<file path="config.mk">
export PLATFORM = asap7
export DESIGN_NAME = ws2812b_decoder
export DESIGN_NICKNAME = d
export VERILOG_FILES = /design/src/rtl/ws2812b_decoder.sv
export SDC_FILE = /design/constraint.sdc
export NUM_CORES = 1
export LEC_CHECK = 0
export BUFFER_PORTS_ARGS = -buffer_cell BUFx2_ASAP7_75t_R
export CAP_MARGIN = 20
export CORE_UTILIZATION = 30
export CORNER = TC
export CTS_CLUSTER_DIAMETER = 25
export DETAILED_ROUTE_END_ITERATION = 10
export PLACE_DENSITY = 0.47
export SYNTH_ARGS = -nofsm -noshare
export SYNTH_HDL_FRONTEND = slang
export SYNTH_SLANG_ARGS = --single-unit
</file>
<file path="constraint.sdc">
# times in ps, capacitances in fF
create_clock -name clk -period 270 [get_ports clk]
set_input_delay 81 -clock clk [delete_from_list [all_inputs] [get_ports clk]]
set_output_delay 81 -clock clk [all_outputs]
set_load 10 [all_outputs]
</file>
<file path="src/rtl/ws2812b_decoder.sv">
// WS2812B serial line decoder: classifies synchronised high-pulse widths into bits,
// assembles 24-bit GRB words MSB first, and reports pixels, frame latches and errors.
module ws2812b_decoder #(
  parameter int ONE_THRESHOLD = 8,
  parameter int MIN_HIGH      = 2,
  parameter int MAX_HIGH      = 14,
  parameter int RESET_CYCLES  = 600,
  parameter int INDEX_WIDTH   = 6
) (
  input  logic                   clk,
  input  logic                   reset,
  input  logic                   din,
  output logic [23:0]            pixel_data,
  output logic                   pixel_valid,
  output logic [INDEX_WIDTH-1:0] pixel_index,
  output logic                   frame_done,
  output logic                   error
);

  typedef enum logic [1:0] {SYNC, IDLE, HIGH, LOW} state_t;

  localparam int HIGH_W = $clog2(MAX_HIGH + 2);
  localparam int LOW_W  = $clog2(RESET_CYCLES + 1);

  localparam logic [HIGH_W-1:0] HIGH_SAT = HIGH_W'(MAX_HIGH + 1);
  localparam logic [HIGH_W-1:0] HIGH_MIN = HIGH_W'(MIN_HIGH);
  localparam logic [HIGH_W-1:0] HIGH_MAX = HIGH_W'(MAX_HIGH);
  localparam logic [HIGH_W-1:0] HIGH_ONE = HIGH_W'(ONE_THRESHOLD);
  localparam logic [LOW_W-1:0]  LOW_SAT  = LOW_W'(RESET_CYCLES);

  logic                   meta_q, meta_d;
  logic                   ds_q, ds_d;
  logic [HIGH_W-1:0]      high_cnt_q, high_cnt_d;
  logic [LOW_W-1:0]       low_cnt_q, low_cnt_d;
  state_t                 state_q, state_d;
  logic [22:0]            shift_q, shift_d;
  logic [4:0]             bit_cnt_q, bit_cnt_d;
  logic [23:0]            pixel_data_q, pixel_data_d;
  logic                   pixel_valid_q, pixel_valid_d;
  logic [INDEX_WIDTH-1:0] pixel_index_q, pixel_index_d;
  logic                   frame_done_q, frame_done_d;
  logic                   error_q, error_d;
  logic                   inc_pending_q, inc_pending_d;
  logic                   pix_seen_q, pix_seen_d;

  logic                   new_bit;
  logic [23:0]            word;

  // Pulse classification happens on the cycle the synchronised line is seen low
  // again, so high_cnt_q then holds the full high width of the pulse just ended.
  always_comb begin
    meta_d        = din;
    ds_d          = meta_q;
    high_cnt_d    = '0;
    low_cnt_d     = '0;
    state_d       = state_q;
    shift_d       = shift_q;
    bit_cnt_d     = bit_cnt_q;
    pixel_data_d  = pixel_data_q;
    pixel_valid_d = 1'b0;
    frame_done_d  = 1'b0;
    error_d       = 1'b0;
    inc_pending_d = 1'b0;
    pix_seen_d    = pix_seen_q;
    pixel_index_d = inc_pending_q ? pixel_index_q + INDEX_WIDTH'(1) : pixel_index_q;
    new_bit       = (high_cnt_q >= HIGH_ONE);
    word          = {shift_q, new_bit};

    if (ds_q) begin
      high_cnt_d = (high_cnt_q == HIGH_SAT) ? HIGH_SAT : high_cnt_q + HIGH_W'(1);
    end else begin
      low_cnt_d = (low_cnt_q == LOW_SAT) ? LOW_SAT : low_cnt_q + LOW_W'(1);
    end

    case (state_q)
      SYNC: begin
        if (low_cnt_q == LOW_SAT) begin
          state_d = IDLE;
        end
      end

      IDLE: begin
        if (ds_q) begin
          state_d = HIGH;
        end
      end

      HIGH: begin
        if (ds_q) begin
          if (high_cnt_q >= HIGH_MAX) begin
            error_d   = 1'b1;
            bit_cnt_d = '0;
            state_d   = SYNC;
          end
        end else if ((high_cnt_q < HIGH_MIN) || (high_cnt_q > HIGH_MAX)) begin
          error_d   = 1'b1;
          bit_cnt_d = '0;
          state_d   = SYNC;
        end else begin
          shift_d = word[22:0];
          state_d = LOW;
          if (bit_cnt_q == 5'd23) begin
            pixel_data_d  = word;
            pixel_valid_d = 1'b1;
            bit_cnt_d     = '0;
            inc_pending_d = 1'b1;
            pix_seen_d    = 1'b1;
          end else begin
            bit_cnt_d = bit_cnt_q + 5'd1;
          end
        end
      end

      LOW: begin
        // A latch with a partial word is reported as an error instead of a frame.
        if (low_cnt_q == LOW_SAT) begin
          if (bit_cnt_q != 5'd0) begin
            error_d = 1'b1;
          end else if (pix_seen_q) begin
            frame_done_d = 1'b1;
          end
          bit_cnt_d     = '0;
          pixel_index_d = '0;
          pix_seen_d    = 1'b0;
          state_d       = ds_q ? HIGH : IDLE;
        end else if (ds_q) begin
          state_d = HIGH;
        end
      end

      default: begin
        state_d = SYNC;
      end
    endcase
  end

  always_ff @(posedge clk) begin
    if (reset) begin
      meta_q        <= 1'b0;
      ds_q          <= 1'b0;
      high_cnt_q    <= '0;
      low_cnt_q     <= '0;
      state_q       <= SYNC;
      shift_q       <= '0;
      bit_cnt_q     <= '0;
      pixel_data_q  <= '0;
      pixel_valid_q <= 1'b0;
      pixel_index_q <= '0;
      frame_done_q  <= 1'b0;
      error_q       <= 1'b0;
      inc_pending_q <= 1'b0;
      pix_seen_q    <= 1'b0;
    end else begin
      meta_q        <= meta_d;
      ds_q          <= ds_d;
      high_cnt_q    <= high_cnt_d;
      low_cnt_q     <= low_cnt_d;
      state_q       <= state_d;
      shift_q       <= shift_d;
      bit_cnt_q     <= bit_cnt_d;
      pixel_data_q  <= pixel_data_d;
      pixel_valid_q <= pixel_valid_d;
      pixel_index_q <= pixel_index_d;
      frame_done_q  <= frame_done_d;
      error_q       <= error_d;
      inc_pending_q <= inc_pending_d;
      pix_seen_q    <= pix_seen_d;
    end
  end

  assign pixel_data  = pixel_data_q;
  assign pixel_valid = pixel_valid_q;
  assign pixel_index = pixel_index_q;
  assign frame_done  = frame_done_q;
  assign error       = error_q;

endmodule
</file>
=== After elaboration in Yosys (flattened, before gate mapping) ===
Index checks and enable logic that the tools add are counted.

* Add/subtract/negate cells: 4
* Magnitude comparators: 4
* Equal/unequal tests: 12
* Mux-type cells: 32
* Bitwise logic cells: 5
* Reduce and logical (&&, ||, !) cells: 14

{| class="wikitable"
|+ Operators with widths
! cell !! count
|-
| 5-bit 2-to-1 mux || 5
|-
| 6-bit 2-to-1 mux || 3
|-
| 2-bit 2-to-1 mux || 7
|-
| 1-bit 2-to-1 mux || 11
|-
| 10-bit by 1-bit adder with 10-bit output (second input constant) || 1
|-
| 10-bit == test (second input constant) || 1
|-
| 10-bit 2-to-1 mux || 1
|-
| 2-bit != test (second input constant) || 5
|-
| 5-bit case mux with 2 select lines || 1
|-
| 4-bit greater-or-equal comparator (second input constant) || 2
|-
| 2-bit case mux with 4 select lines || 1
|-
| 4-bit OR reduction || 2
|-
| 6-bit by 1-bit adder with 6-bit output (second input constant) || 1
|-
| 3-bit AND reduction || 2
|-
| 5-bit by 1-bit adder with 5-bit output (second input constant) || 1
|-
| 5-bit == test (second input constant) || 1
|-
| 1-bit inverter || 5
|-
| 5-bit AND reduction || 1
|-
| 5-bit nonzero test || 1
|-
| 4-bit by 1-bit adder with 4-bit output (second input constant) || 1
|-
| 2-bit == test (second input constant) || 2
|-
| 4-bit == test (second input constant) || 1
|-
| 4-bit > comparator (second input constant) || 1
|-
| 4-bit by 2-bit less-than comparator with 1-bit output (second input constant) || 1
|-
| other kinds (11) || 13
|}

* Bits in registers: 80
* Bits of input ports: 3
* Output and inout bits: 33
* Logic and storage cells: 85

=== Logic depth before layout (Yosys ltp) ===
Gate-level depths: netlist of run 1.

* Word-level depth: 5
* Depth in mapped cells: 7
* Gate-level depth less buffers: 4

=== Worst setup path before layout of run 1 ===
No wires, ideal clock.

* Kind: reg2reg
* Start point: reg low_cnt_q[1]
* End point: reg low_cnt_q[9]
* Library setup time: 16.9 ps
* Arrival: 242.1 ps
* Data required time: 253.1 ps
* Path slack: 11.0 ps
* Cell stages (with the launch flop): 5
* Buffers on the path: 0
* Period minus slack after synthesis: 259.0 ps
* Cells stage by stage: DFFHQNx1 > OR5x1 > OR5x1 > XOR2x2 > AND2x2

* Longest elaborated chain between the ends: 2
* Elaborated cells on any way between the ends: 3
* Classes of those cells: 1 x add/sub; 1 x eq/ne; 1 x mux

{| class="wikitable"
|+ Ends and longest elaborated chain
! item !! line !! text
|-
| from (decl) || 34 || <nowiki>logic [LOW_W-1:0] low_cnt_q, low_cnt_d;</nowiki>
|-
| from (signal assigned) || 157 || <nowiki>low_cnt_q <= low_cnt_d;</nowiki>
|-
| 10-bit by 1-bit adder with 10-bit output or 10-bit == test (tied branches) || 72 || <nowiki>low_cnt_d = (low_cnt_q == LOW_SAT) ? LOW_SAT : low_cnt_q + LOW_W'(1);</nowiki>
|-
| 10-bit 2-to-1 mux * || 72 ||
|}

Mark *: on every way between the ends. The rest lies on a longest branch, timed or not.
A chain may end at the register's enable or synchronous reset.

=== Worst setup path after layout of run 1 ===
* Start point: reg pixel_index_q[0] (netlist: pixel_index[0])
* End point: out pixel_index[0]

{| class="wikitable"
|+ RTL lines
! item !! line !! text
|-
| from (decl) || 40 || <nowiki>logic [INDEX_WIDTH-1:0] pixel_index_q, pixel_index_d;</nowiki>
|-
| from (signal assigned) || 163 || <nowiki>pixel_index_q <= pixel_index_d;</nowiki>
|-
| to (decl) || 15 || <nowiki>output logic [INDEX_WIDTH-1:0] pixel_index,</nowiki>
|}

No word-level cell between the ends.

==> results.rst, run 1 <==
.. list-table::
   :header-rows: 1

   * - Metric
     - Value
   * - Fin Clk Skew
     - 4.163 ps
   * - Data arrival time of the critical path
     - 179 ps
   * - Crit path kind
     - reg2out
   * - Most used standard cell by instance count after synthesis
     - DFFHQNx1_ASAP7_75t_R
   * - Post-placement cell count
     - 507
   * - Final Power
     - 0.0006575 W
   * - # rows
     - 49
   * - Dominant cells by area after synthesis
     - DFFHQNx1_ASAP7_75t_R 43%, AOI221x1_ASAP7_75t_R 8.7%, AND4x1_ASAP7_75t_R 5.3%
   * - Number of vias per cell after detailed routing
     - 6.583
   * - MaxCap Viol Count
     - 0
   * - Unique masters post-synth
     - 37
   * - Cell types with the highest counts after synthesis
     - 80 x DFFHQNx1_ASAP7_75t_R, 57 x INVx1_ASAP7_75t_R, 30 x AND3x1_ASAP7_75t_R
   * - M4 routed WL
     - 50 um
   * - Setup-violating endpoint count in the final report
     - 0
   * - Worst hold start
     - din
   * - DR iter-0 viols
     - 127
   * - Hold Path Class
     - in2reg
   * - GRT M2 Usage
     - 11.49%
   * - Clock latency reported for the late side of the worst-skew pair
     - 65 ps
   * - # diodes
     - 0
   * - Yosys warns
     - 1
   * - Crit path required time
     - 189 ps
   * - Wirelength per Cell
     - 1.815 um
   * - Cells along the critical path
     - INVx1 > BUFx4f
   * - Average footprint of a synthesized cell
     - 0.1424 sq um
   * - Slew margin rel.
     - 70.83%
   * - Filler Cell Count
     - 830
   * - Global routing M3 resource utilization
     - 9.674%
   * - Number of search-and-repair iterations in the first detailed-routing pass
     - 3
   * - Number of vias in the routed layout
     - 3489
   * - Launching element type of the critical path
     - flop
   * - Post-layout net count
     - 431
   * - Number of buffer and inverter stages on the critical path
     - 2
   * - # clock sinks
     - 80
   * - Layout-stage area growth over the synthesis result
     - 15.67%
   * - Fmax
     - 3840 MHz
   * - Routability congestion estimate from global placement
     - 0.5372
   * - Leakage Power
     - 57.83 nW
   * - Slew @ Worst Pin
     - 93.36 ps
   * - Setup crit end kind
     - output port
   * - Wire length on M3
     - 460 um
   * - Top flip-flop cell by instance count after synthesis
     - DFFHQNx1_ASAP7_75t_R
   * - Wl on M2
     - 424 um
   * - Beginning of the critical path
     - pixel_index[0]
   * - Worst hold margin
     - 33.20 ps
   * - Status
     - finished, final reports clean
   * - Number of nets produced by synthesis
     - 382
   * - Global-route wire length before repair
     - 1578 um
   * - Level count of the clock H-tree
     - 3
   * - Final core occ
     - 35.38%
   * - Synth area leader
     - DFFHQNx1_ASAP7_75t_R
   * - Via count of the first global-routing pass
     - 3245
   * - Core Region
     - 176.5 sq um
   * - Critical Path Max Stage Delay
     - 64 ps
   * - Remaining global-route overflow
     - 0
   * - Number of CTS-inserted buffers
     - 9
   * - Clock tree from TritonCTS
     - built
   * - Proportion of layout cells with a drive suffix above 1
     - 31.94%
   * - Sequential element share of the synthesized area
     - 43.22%
   * - Power density over the cells
     - 10530 nW/um^2
   * - Time the final worst path needs with I/O delays and setup
     - 260.4 ps
   * - Worst-case clock buffer depth
     - 2
   * - Die width
     - 15.41 um
   * - Sequential cell area
     - 23.33 sq um
   * - Placed wire-length estimate after detailed placement
     - 672.3 um
   * - Die ar.
     - 237.6 sq um
   * - Post-Synthesis Cells
     - 379
   * - Master cell of the clock root buffer
     - BUFx4_ASAP7_75t_R
   * - Gr usage total
     - 5.090%
   * - Period Utilization, post-route
     - 96.44%
   * - Detailed-route DRC error count
     - 0
   * - M4 GRT Util
     - 2.201%
   * - Starting utilization of the core area
     - 30.59%
   * - Worst reg2reg path startpoint
     - high_cnt_q[2]
   * - Most utilized layer in the global route result
     - M2
   * - Clk pin slew, worst setup/hold paths
     - 25 ps
   * - Ys async rst share
     - 0%
   * - Hold buffer count at CTS
     - 0
   * - Residual antenna-violating net count after detailed routing
     - 0
   * - Fraction of synthesized cell area taken by the top area cell type
     - 43.22%
   * - Top-level I/O count
     - 36
   * - Post-Route WL
     - 962 um
   * - Post-synthesis register bit count
     - 80
   * - Final slew viol count
     - 0
   * - Vertical die dimension
     - 15.41 um
   * - Slowest library cell on the worst path
     - DFFHQNx1_ASAP7_75t_R
   * - Final instance count without filler cells
     - 530
   * - Quantity of I/O buffers inserted on ports
     - 35
   * - Total area of multi-input combinational cells
     - 25.00 sq um
   * - VDD IR max
     - 2.729 mV
   * - Mapped cell area
     - 53.98 sq um
   * - Hold Violations, Final
     - 0
   * - Kind of cell adding the most delay to the critical path
     - flip-flops
   * - Maximum net fanout on the critical path
     - 4
   * - Maximum number of pins on one net before global-route repair
     - 44
-- cell families after synthesis --
| kind of cell | after synthesis | share of synthesized area (%) |
|---|---|---|
| and+or+nand+nor | 127 | 22.91 |
| buffers and inverters | 92 | 10.45 |
| DFF | 80 | 43.22 |
| AOI/OAI and AO/OA | 75 | 21.93 |
| xor gates and xnor gates | 5 | 1.486 |
-- registers in the layout, indices dropped and copies added, names as in the netlist, 2 cells and up --
signal / count
state_q: 2
shift_q: 23
low_cnt_q: 10
pixel_index: 6
high_cnt_q: 4
bit_cnt_q: 5
pixel_data: 24
-- worst paths after layout --
check | to | slack, ps | depth (start not counted)
worst max-delay path | pixel_index[0] | 10 | 2
worst min-delay path | ds_d | 33 | 2
worst max register to register | shift_q[21] | 10 | 5
worst min register to register | ds_q | 49 | 1
-- what timing repair did --
action                                  4_1_cts  5_1_grt
cloned                                        0        0
setup buffers                                 0        8
resized for setup                             2        4
endpoints found under the setup margin        2       30
pin swaps                                     0        1
-- power by group --
group / switching, W / total, W / internal (W)
clock: 0.000130 / 0.000286 / 0.000156
combinational: 0.0000123 / 0.0000203 / 0.00000796
sequential: 0.00000132 / 0.000351 / 0.000350
-- per-layer routing --
layer	part of all wire, %	up-vias
M7	0	-
M6	0	0
M5	2.7	0
M4	5.2	31
M3	48	100
M2	44	1912
M1	-	1446
-- placed cells by master, fill, tap and decap left out, drive strengths merged, types with 5 or more instances in the layout --
cell type / count
OR2: 5
NAND2: 11
AND3: 30
OA21: 7
OR5: 5
INV: 59
OA211: 15
AND2: 11
DFFHQN: 80
NOR2: 9
AOI221: 23
AOI211: 16
AND4: 28
BUF: 85
OR3: 17
-- layout make-up --
class	instances	share of cell area, %
Multi-Input combinational cell	207	40.05
Inverter	57	3.993
Tap cell	98	4.577
Timing Repair Buffer	73	9.995
Sequential cell	80	37.37
Clock inverter	3	0.8174
Clock buffer	12	3.199
-- worst register-to-register path: cells and delay by family, from the launching register on --
kind            cells  stage delay, ps
flops               1              72
buf+inv             1              29
simple gates        3             109
compound gates      1              46
-- stage by stage --
step | instance area, sq um | setup slack (ps) | TNS (ps)
3_3_place_gp | 59.09 | 13.23 | 0
6_report | 62.43 | 9.601 | 0
5_1_grt | 62.43 | -1.223 | -1.223
3_5_place_dp | 59.09 | 10.08 | 0
2_1_floorplan | 53.98 | 10.98 | 0
4_1_cts | 61.63 | 1.564 | 0
No activity file was read; power rests on OpenSTA's default activity.
==> run 2: changes to the inputs <==
==> config.mk (replaced) <==
export PLATFORM = asap7
export DESIGN_NAME = ws2812b_decoder
export DESIGN_NICKNAME = d
export VERILOG_FILES = /design/src/rtl/ws2812b_decoder.sv
export SDC_FILE = /design/constraint.sdc
export NUM_CORES = 1
export LEC_CHECK = 0
export BUFFER_PORTS_ARGS = -buffer_cell BUFx4_ASAP7_75t_R
export CAP_MARGIN = 20
export CORE_MARGIN = 1.2
export CORE_UTILIZATION = 45
export CORNER = TC
export CTS_CLUSTER_DIAMETER = 25
export DETAILED_ROUTE_END_ITERATION = 10
export PLACE_DENSITY = 0.64
export SYNTH_ARGS = -nofsm -noshare
export SYNTH_HDL_FRONTEND = slang
export SYNTH_SLANG_ARGS = --single-unit
==> run 2 against run 1 <==
Clock skew is 0.097 ps lower. Cell count is 3.8% lower. Largest power group unchanged. Largest cell class unchanged. Die area is 25% lower. Clock power is 20% lower. First-iteration DRC count is 38% lower. Global-route usage is 1.4 points higher. Count of clock-buffer cells in the layout is 3 higher. Sequential share of layout area is 0.37 points higher. Flip-flop and latch count stayed put. Hold slack better by 7.8 ps.
==> results.rst, run 2 (same netlist as run 1, synthesis figures left out) <==
.. list-table::
   :header-rows: 1

   * - Metric
     - Value
   * - Master cell of the clock root buffer
     - BUFx4_ASAP7_75t_R
   * - Remaining global-route overflow
     - 0 (unchanged)
   * - Crit path kind
     - reg2reg
   * - Number of vias per cell after detailed routing
     - 6.943 (+5.5%)
   * - Number of vias in the routed layout
     - 3541 (+1.5%)
   * - Clock latency reported for the late side of the worst-skew pair
     - 63 ps (-2 ps)
   * - Number of search-and-repair iterations in the first detailed-routing pass
     - 3 (unchanged)
   * - DR iter-0 viols
     - 79 (-38%)
   * - Final slew viol count
     - 0 (unchanged)
   * - Die ar.
     - 178.2 sq um (-25%)
   * - Beginning of the critical path
     - high_cnt_q[1]
   * - Routability congestion estimate from global placement
     - 0.5236 (-2.5%)
   * - Core Region
     - 117.8 sq um (-33%)
   * - Launching element type of the critical path
     - flop
   * - Residual antenna-violating net count after detailed routing
     - 0 (unchanged)
   * - Clock tree from TritonCTS
     - built
   * - Placed wire-length estimate after detailed placement
     - 632.4 um (-5.9%)
   * - Hold buffer count at CTS
     - 0 (unchanged)
   * - Setup slack of the critical path after layout
     - 9.303 ps (-0.2982 ps)
   * - Fmax
     - 3836 MHz (-0.11%)
   * - Status
     - finished, final reports clean
   * - Worst hold start
     - din
   * - Post-placement cell count
     - 484 (-4.5%)
   * - Die width
     - 13.35 um (-13%)
   * - Quantity of I/O buffers inserted on ports
     - 35 (unchanged)
   * - Power density over the cells
     - 9701 nW/um^2 (-7.9%)
   * - Setup-violating endpoint count in the final report
     - 0 (unchanged)
   * - Worst reg2reg path startpoint
     - high_cnt_q[1]
   * - Maximum net fanout on the critical path
     - 13 (+9)
   * - Worst-case reg-to-reg path depth
     - 6 (+1)
   * - Starting utilization of the core area
     - 45.82% (+15 points)
   * - Layout-stage area growth over the synthesis result
     - 14.61%
   * - Leakage Power
     - 59.37 nW (+2.7%)
   * - Post-layout net count
     - 428 (-0.70%)
   * - Number of CTS-inserted buffers
     - 9 (unchanged)
   * - Setup crit end kind
     - flop
   * - Number of flip-flops under the largest register name
     - 24 (unchanged)
   * - Period Utilization, post-route
     - 96.55% (+0.11 points)
   * - Wirelength per Cell
     - 1.780 um (-1.9%)
   * - Setup TNS
     - 0 ps (unchanged)
   * - Final instance count without filler cells
     - 510 (-3.8%)
   * - Proportion of layout cells with a drive suffix above 1
     - 31.86% (-0.084 points)
   * - Worst setup timing slack at the placement stage
     - -8.742 ps (-18.82 ps)
   * - Layout Cell Area excl Fill
     - 61.86 sq um (-0.91%)
   * - Worst-case clock buffer depth
     - 2 (unchanged)
   * - Slew @ Worst Pin
     - 93.57 ps (+0.2145 ps)
   * - VDD IR max
     - 6.263 mV (+130%)
   * - # clock sinks
     - 80 (unchanged)
   * - # rows
     - 40 (-18%)
   * - Level count of the clock H-tree
     - 3 (unchanged)
   * - Via count of the first global-routing pass
     - 3388 (+4.4%)
   * - CP Capture Point
     - pixel_data[18]
   * - Gr usage total
     - 6.452% (+1.4 points)
   * - Slew margin rel.
     - 70.76% (about the same)
   * - MaxCap Viol Count
     - 0 (unchanged)
   * - RSZ-0062 raised after global routing
     - no
   * - Vertical die dimension
     - 13.35 um (-13%)
   * - # diodes
     - 0 (unchanged)
   * - Capture point of the worst reg-to-reg path
     - pixel_data[18]
   * - Leading cell types in the layout, fill and taps excluded
     - 79 x DFFHQNx1_ASAP7_75t_R, 57 x INVx1_ASAP7_75t_R, 43 x BUFx4_ASAP7_75t_R
   * - Total placed instance area
     - 59.09 sq um (unchanged)
   * - Setup slack, reg-to-reg
     - 9 ps (about the same)
   * - Global-route wire length before repair
     - 1528 um (-3.2%)
   * - Maximum number of pins on one net before global-route repair
     - 42 (-4.5%)
   * - Clk pin slew, worst setup/hold paths
     - 24 ps (about the same)
   * - Fin Clk Skew
     - 4.066 ps (-0.09705 ps)
   * - Data arrival time of the critical path
     - 308 ps (+128 ps)
   * - Detailed-route DRC error count
     - 0 (unchanged)
   * - Most common cell after layout, fill and taps aside
     - DFFHQNx1_ASAP7_75t_R
   * - Worst hold margin
     - 40.99 ps (+7.786 ps)
   * - Post-Route WL
     - 908 um (-5.6%)
   * - Top-level I/O count
     - 36 (unchanged)
   * - Hold Violations, Final
     - 0 (unchanged)
   * - Time the final worst path needs with I/O delays and setup
     - 260.7 ps (+0.2982 ps)
   * - Hold Path Class
     - in2reg
   * - Crit path required time
     - 317 ps (+128 ps)
[run 2: cell types whose count changed in the layout (fill, tap and decap cells not counted), sizes merged]
cell / previous run / this run
CKINVDC: 1 / 0
INV: 59 / 58
[run 2: critical path, cell delays in order, from the launching register on]
cell	delay (ps)
DFFHQNx1_ASAP7_75t_R	67
NAND3x1_ASAP7_75t_R	39
NAND3x2_ASAP7_75t_R	21
BUFx6f_ASAP7_75t_R	26
OR3x2_ASAP7_75t_R	38
BUFx4f_ASAP7_75t_R	30
AOI221x1_ASAP7_75t_R	20
[run 2: worst min-delay path by stage]
stage	cells after the start	to	slack (ps)
floorplan	1	ds_q	49
global placement	1	ds_q	50
detailed placement	1	ds_q	50
CTS	2	ds_d	39
global route	2	ds_d	36
finish	2	ds_d	41
[run 2: per-stage QoR]
stage | power [W] | util (%)
floorplan | 0.0003824 | -
global placement | 0.0003859 | 50.16
detailed placement | 0.0003859 | 50.16
CTS | 0.0006039 | 51.78
global route | 0.0006158 | 52.51
finish | 0.0006001 | 52.51
[run 2: layout make-up]
type                       instances  area (sq um)
inverter                          57         2.493
sequential                        80         23.34
timing repair buffer              70         6.911
clock buffer                      15         1.706
multi-input combinational        207         25.00
clock inverter                     1       0.07290
tap                               80         2.333
fill                             613         55.94
[run 2: layer usage]
layer,routed length (um),GRT usage (%),part of all wire [%]
M4,40,1.909,4.4
M7,0,0,0
M6,0,0,0
M3,432,12.12,48
M2,399,14.91,44
M5,34,2.719,3.7
[run 2: what timing repair did]
action	CTS	global route
resized for setup	2	3
pin swaps	0	2
endpoints found under the hold margin	0	0
setup endpoints to repair	37	33
setup buffers	1	9
[run 2: where the power goes]
group	leakage, nW	internal [W]	switching (W)	total (W)
Clock	2.17	0.000113	0.000116	0.000229
Sequential	17.6	0.000350	0.00000121	0.000351
Combinational	39.6	0.00000771	0.0000119	0.0000197
Total	59.4	0.000471	0.000129	0.000600
==> run 3: changes to the inputs <==
--- a/config.mk
+++ b/config.mk
@@ -8,11 +8,11 @@
 export BUFFER_PORTS_ARGS = -buffer_cell BUFx4_ASAP7_75t_R
 export CAP_MARGIN = 20
 export CORE_MARGIN = 1.2
-export CORE_UTILIZATION = 45
+export CORE_UTILIZATION = 50
 export CORNER = TC
 export CTS_CLUSTER_DIAMETER = 25
 export DETAILED_ROUTE_END_ITERATION = 10
-export PLACE_DENSITY = 0.64
+export PLACE_DENSITY = 0.7
 export SYNTH_ARGS = -nofsm -noshare
 export SYNTH_HDL_FRONTEND = slang
 export SYNTH_SLANG_ARGS = --single-unit
==> run 3 against run 2 <==
Wire length shrank 0.99%. Global-route usage rose by 0.41 points. Hold slack worse by 9.3 ps. Worst setup slack got worse by 1.8 ps. Cell count decreased by 0.59%.
==> results.rst, run 3 (same netlist as run 1, synthesis figures left out) <==
.. list-table::
   :header-rows: 1

   * - Metric
     - Value
   * - Detailed-route DRC error count
     - 0 (unchanged)
   * - Post-layout net count
     - 431 (+0.70%)
   * - Setup slack, reg-to-reg
     - 8 ps (-2 ps)
   * - Wirelength per Cell
     - 1.773 um (-0.41%)
   * - Core Region
     - 103.0 sq um (-13%)
   * - Top-level I/O count
     - 36 (unchanged)
   * - Hold Violations, Final
     - 0 (unchanged)
   * - Launching element type of the critical path
     - flop
   * - Number of vias per cell after detailed routing
     - 6.947 (about the same)
   * - Kind of cell adding the most delay to the critical path
     - simple AND/OR/NAND/NOR gates
   * - Data arrival time of the critical path
     - 328 ps (+20 ps)
   * - # clock sinks
     - 80 (unchanged)
   * - Number of buffer and inverter stages on the critical path
     - 1 (-1)
   * - Number of cells on the worst hold path
     - 2 (unchanged)
   * - Final slew viol count
     - 0 (unchanged)
   * - Capture point of the worst reg-to-reg path
     - pixel_data[15]
   * - Slowest library cell on the worst path
     - DFFHQNx1_ASAP7_75t_R
   * - Die ar.
     - 163.6 sq um (-8.2%)
   * - Worst reg2reg path startpoint
     - high_cnt_q[2]
   * - Filler Cell Count
     - 541 (-12%)
   * - VDD IR max
     - 5.034 mV (-20%)
   * - Number of search-and-repair iterations in the first detailed-routing pass
     - 4 (+1)
   * - Fmax
     - 3810 MHz (-0.67%)
   * - Wire length on M3
     - 428 um (-0.93%)
   * - Setup-violating endpoint count in the final report
     - 0 (unchanged)
   * - Time the final worst path needs with I/O delays and setup
     - 262.4 ps (+1.752 ps)
   * - Quantity of I/O buffers inserted on ports
     - 35 (unchanged)
   * - Gr usage total
     - 6.867% (+0.41 points)
   * - Die width
     - 12.79 um (-4.2%)
   * - Power density over the cells
     - 9430 nW/um^2 (-2.8%)
   * - Routability congestion estimate from global placement
     - 0.5346 (+2.1%)
   * - Number of flip-flops under the largest register name
     - 24 (unchanged)
   * - Leakage Power
     - 60.43 nW (+1.8%)
   * - Setup slack of the critical path after layout
     - 7.551 ps (-1.752 ps)
   * - Setup TNS
     - 0 ps (unchanged)
   * - Via count of the first global-routing pass
     - 3318 (-2.1%)
   * - Number of vias in the routed layout
     - 3522 (-0.54%)
   * - Most common cell after layout, fill and taps aside
     - DFFHQNx1_ASAP7_75t_R
   * - Maximum net fanout on the critical path
     - 13 (unchanged)
   * - Crit path required time
     - 335 ps (+18 ps)
   * - Fin Clk Skew
     - 7.093 ps (+3.028 ps)
   * - Layout-stage area growth over the synthesis result
     - 14.83%
   * - Slew @ Worst Pin
     - 135.2 ps (+41.67 ps)
   * - Residual antenna-violating net count after detailed routing
     - 0 (unchanged)
   * - Worst-case reg-to-reg path depth
     - 5 (-1)
   * - Clock tree from TritonCTS
     - built
   * - MaxCap Viol Count
     - 0 (unchanged)
   * - Crit path kind
     - reg2reg
   * - RSZ-0062 raised after global routing
     - yes
   * - Setup crit end kind
     - flop
   * - Wl on M2
     - 382 um (-4.3%)
   * - Hold buffer count at CTS
     - 0 (unchanged)
   * - Post-Route WL
     - 899 um (-0.99%)
   * - Remaining global-route overflow
     - 0 (unchanged)
   * - Number of CTS-inserted buffers
     - 9 (unchanged)
   * - Worst-case clock buffer depth
     - 2 (unchanged)
   * - Period Utilization, post-route
     - 97.20% (+0.65 points)
   * - Starting utilization of the core area
     - 52.38% (+6.6 points)
   * - Vertical die dimension
     - 12.79 um (-4.2%)
   * - Clock latency reported for the late side of the worst-skew pair
     - 67 ps (+4 ps)
   * - Highest routed metal layer
     - M5
   * - Cells along the critical path
     - BUFx3 > OR3x1 > AO211x2 > OR4x1 > OA211x2
   * - # diodes
     - 0 (unchanged)
   * - Master cell of the clock root buffer
     - BUFx2_ASAP7_75t_R
   * - Slew margin rel.
     - 57.74% (-13 points)
   * - Placed wire-length estimate after detailed placement
     - 649 um (+2.6%)
   * - Maximum number of pins on one net before global-route repair
     - 38 (-9.5%)
   * - Hold Path Class
     - in2reg
   * - Critical Path Max Stage Delay
     - 70 ps (+3 ps)
   * - Status
     - finished, final reports clean
   * - Level count of the clock H-tree
     - 3 (unchanged)
   * - # rows
     - 37 (-7.5%)
   * - M4 routed WL
     - 61 um (+53%)
   * - Worst setup timing slack at the placement stage
     - 3.056 ps (+11.80 ps)
   * - Clk pin slew, worst setup/hold paths
     - 42 ps (+18 ps)
   * - DR iter-0 viols
     - 85 (+7.6%)
   * - Global-route wire length before repair
     - 1512 um (-1.0%)
   * - Worst hold start
     - reset
   * - Leading cell types in the layout, fill and taps excluded
     - 80 x DFFHQNx1_ASAP7_75t_R, 56 x INVx1_ASAP7_75t_R, 34 x BUFx3_ASAP7_75t_R
   * - Terminating pin of the worst hold path
     - ds_q
   * - Proportion of layout cells with a drive suffix above 1
     - 32.33% (+0.47 points)
run 3: per-stage QoR:
stage / hold WS [ps] / area, sq um / instances / utilization [%] / total power [W]
detailed placement: 50.23 / 59.09 / 480 / 57.35 / 0.0003864
CTS: 30.12 / 61.27 / 501 / 59.46 / 0.0005860
global route: 28.28 / 61.98 / 507 / 60.15 / 0.0005987
global placement: 49.00 / 59.09 / 480 / 57.35 / 0.0003862
finish: 31.67 / 61.98 / 507 / 60.15 / 0.0005845
floorplan: 48.86 / 53.98 / 379 / - / 0.0003824
run 3: layout make-up:
type                       instances  area, sq um  share of cell area (%)
multi-input combinational        207        25.00                   40.34
sequential                        80        23.33                   37.64
timing repair buffer              73        7.363                   11.88
inverter                          57        2.508                   4.046
tap                               74        2.158                   3.482
clock buffer                      11        1.166                   1.882
clock inverter                     5       0.4520                  0.7292
run 3: worst max-delay path by stage:
stage                              start        endpoint  slack (ps)  depth (start not counted)
after floorplan             low_cnt_q[1]    low_cnt_q[9]          11                          4
after global placement     high_cnt_q[1]   pixel_data[8]           7                          6
after detailed placement   high_cnt_q[1]   pixel_data[4]           3                          6
after CTS                 pixel_index[0]  pixel_index[0]          -2                          2
after global routing      pixel_index[0]  pixel_index[0]          -4                          2
final                      high_cnt_q[2]  pixel_data[15]           8                          5
run 3: per-layer routing:
| metal | track usage (%) | up-vias |
|---|---|---|
| M4 | 1.838 | 29 |
| M6 | 0 | 0 |
| M1 | - | 1447 |
| M2 | 16.27 | 1889 |
| M5 | 2.265 | 0 |
| M7 | 0 | - |
| M3 | 13.20 | 157 |
run 3: worst reg2reg max path: stages (launching register included):
cell                  delay (ps)
DFFHQNx1_ASAP7_75t_R          70
BUFx3_ASAP7_75t_R             34
OR3x1_ASAP7_75t_R             35
AO211x2_ASAP7_75t_R           42
OR4x1_ASAP7_75t_R             46
OA211x2_ASAP7_75t_R           36
run 3: where the power goes:
group          internal, W  switching (W)  total [W]
Sequential        0.000349     0.00000113   0.000350
Clock            0.0000837       0.000131   0.000214
Combinational   0.00000800      0.0000120  0.0000201
run 3: what timing repair did:
action,4_1_cts,5_1_grt
endpoints found under the hold margin,0,0
setup buffers,5,6
pin swaps,0,3
cloned,0,0
resized for setup,5,8
endpoints found under the setup margin,34,37
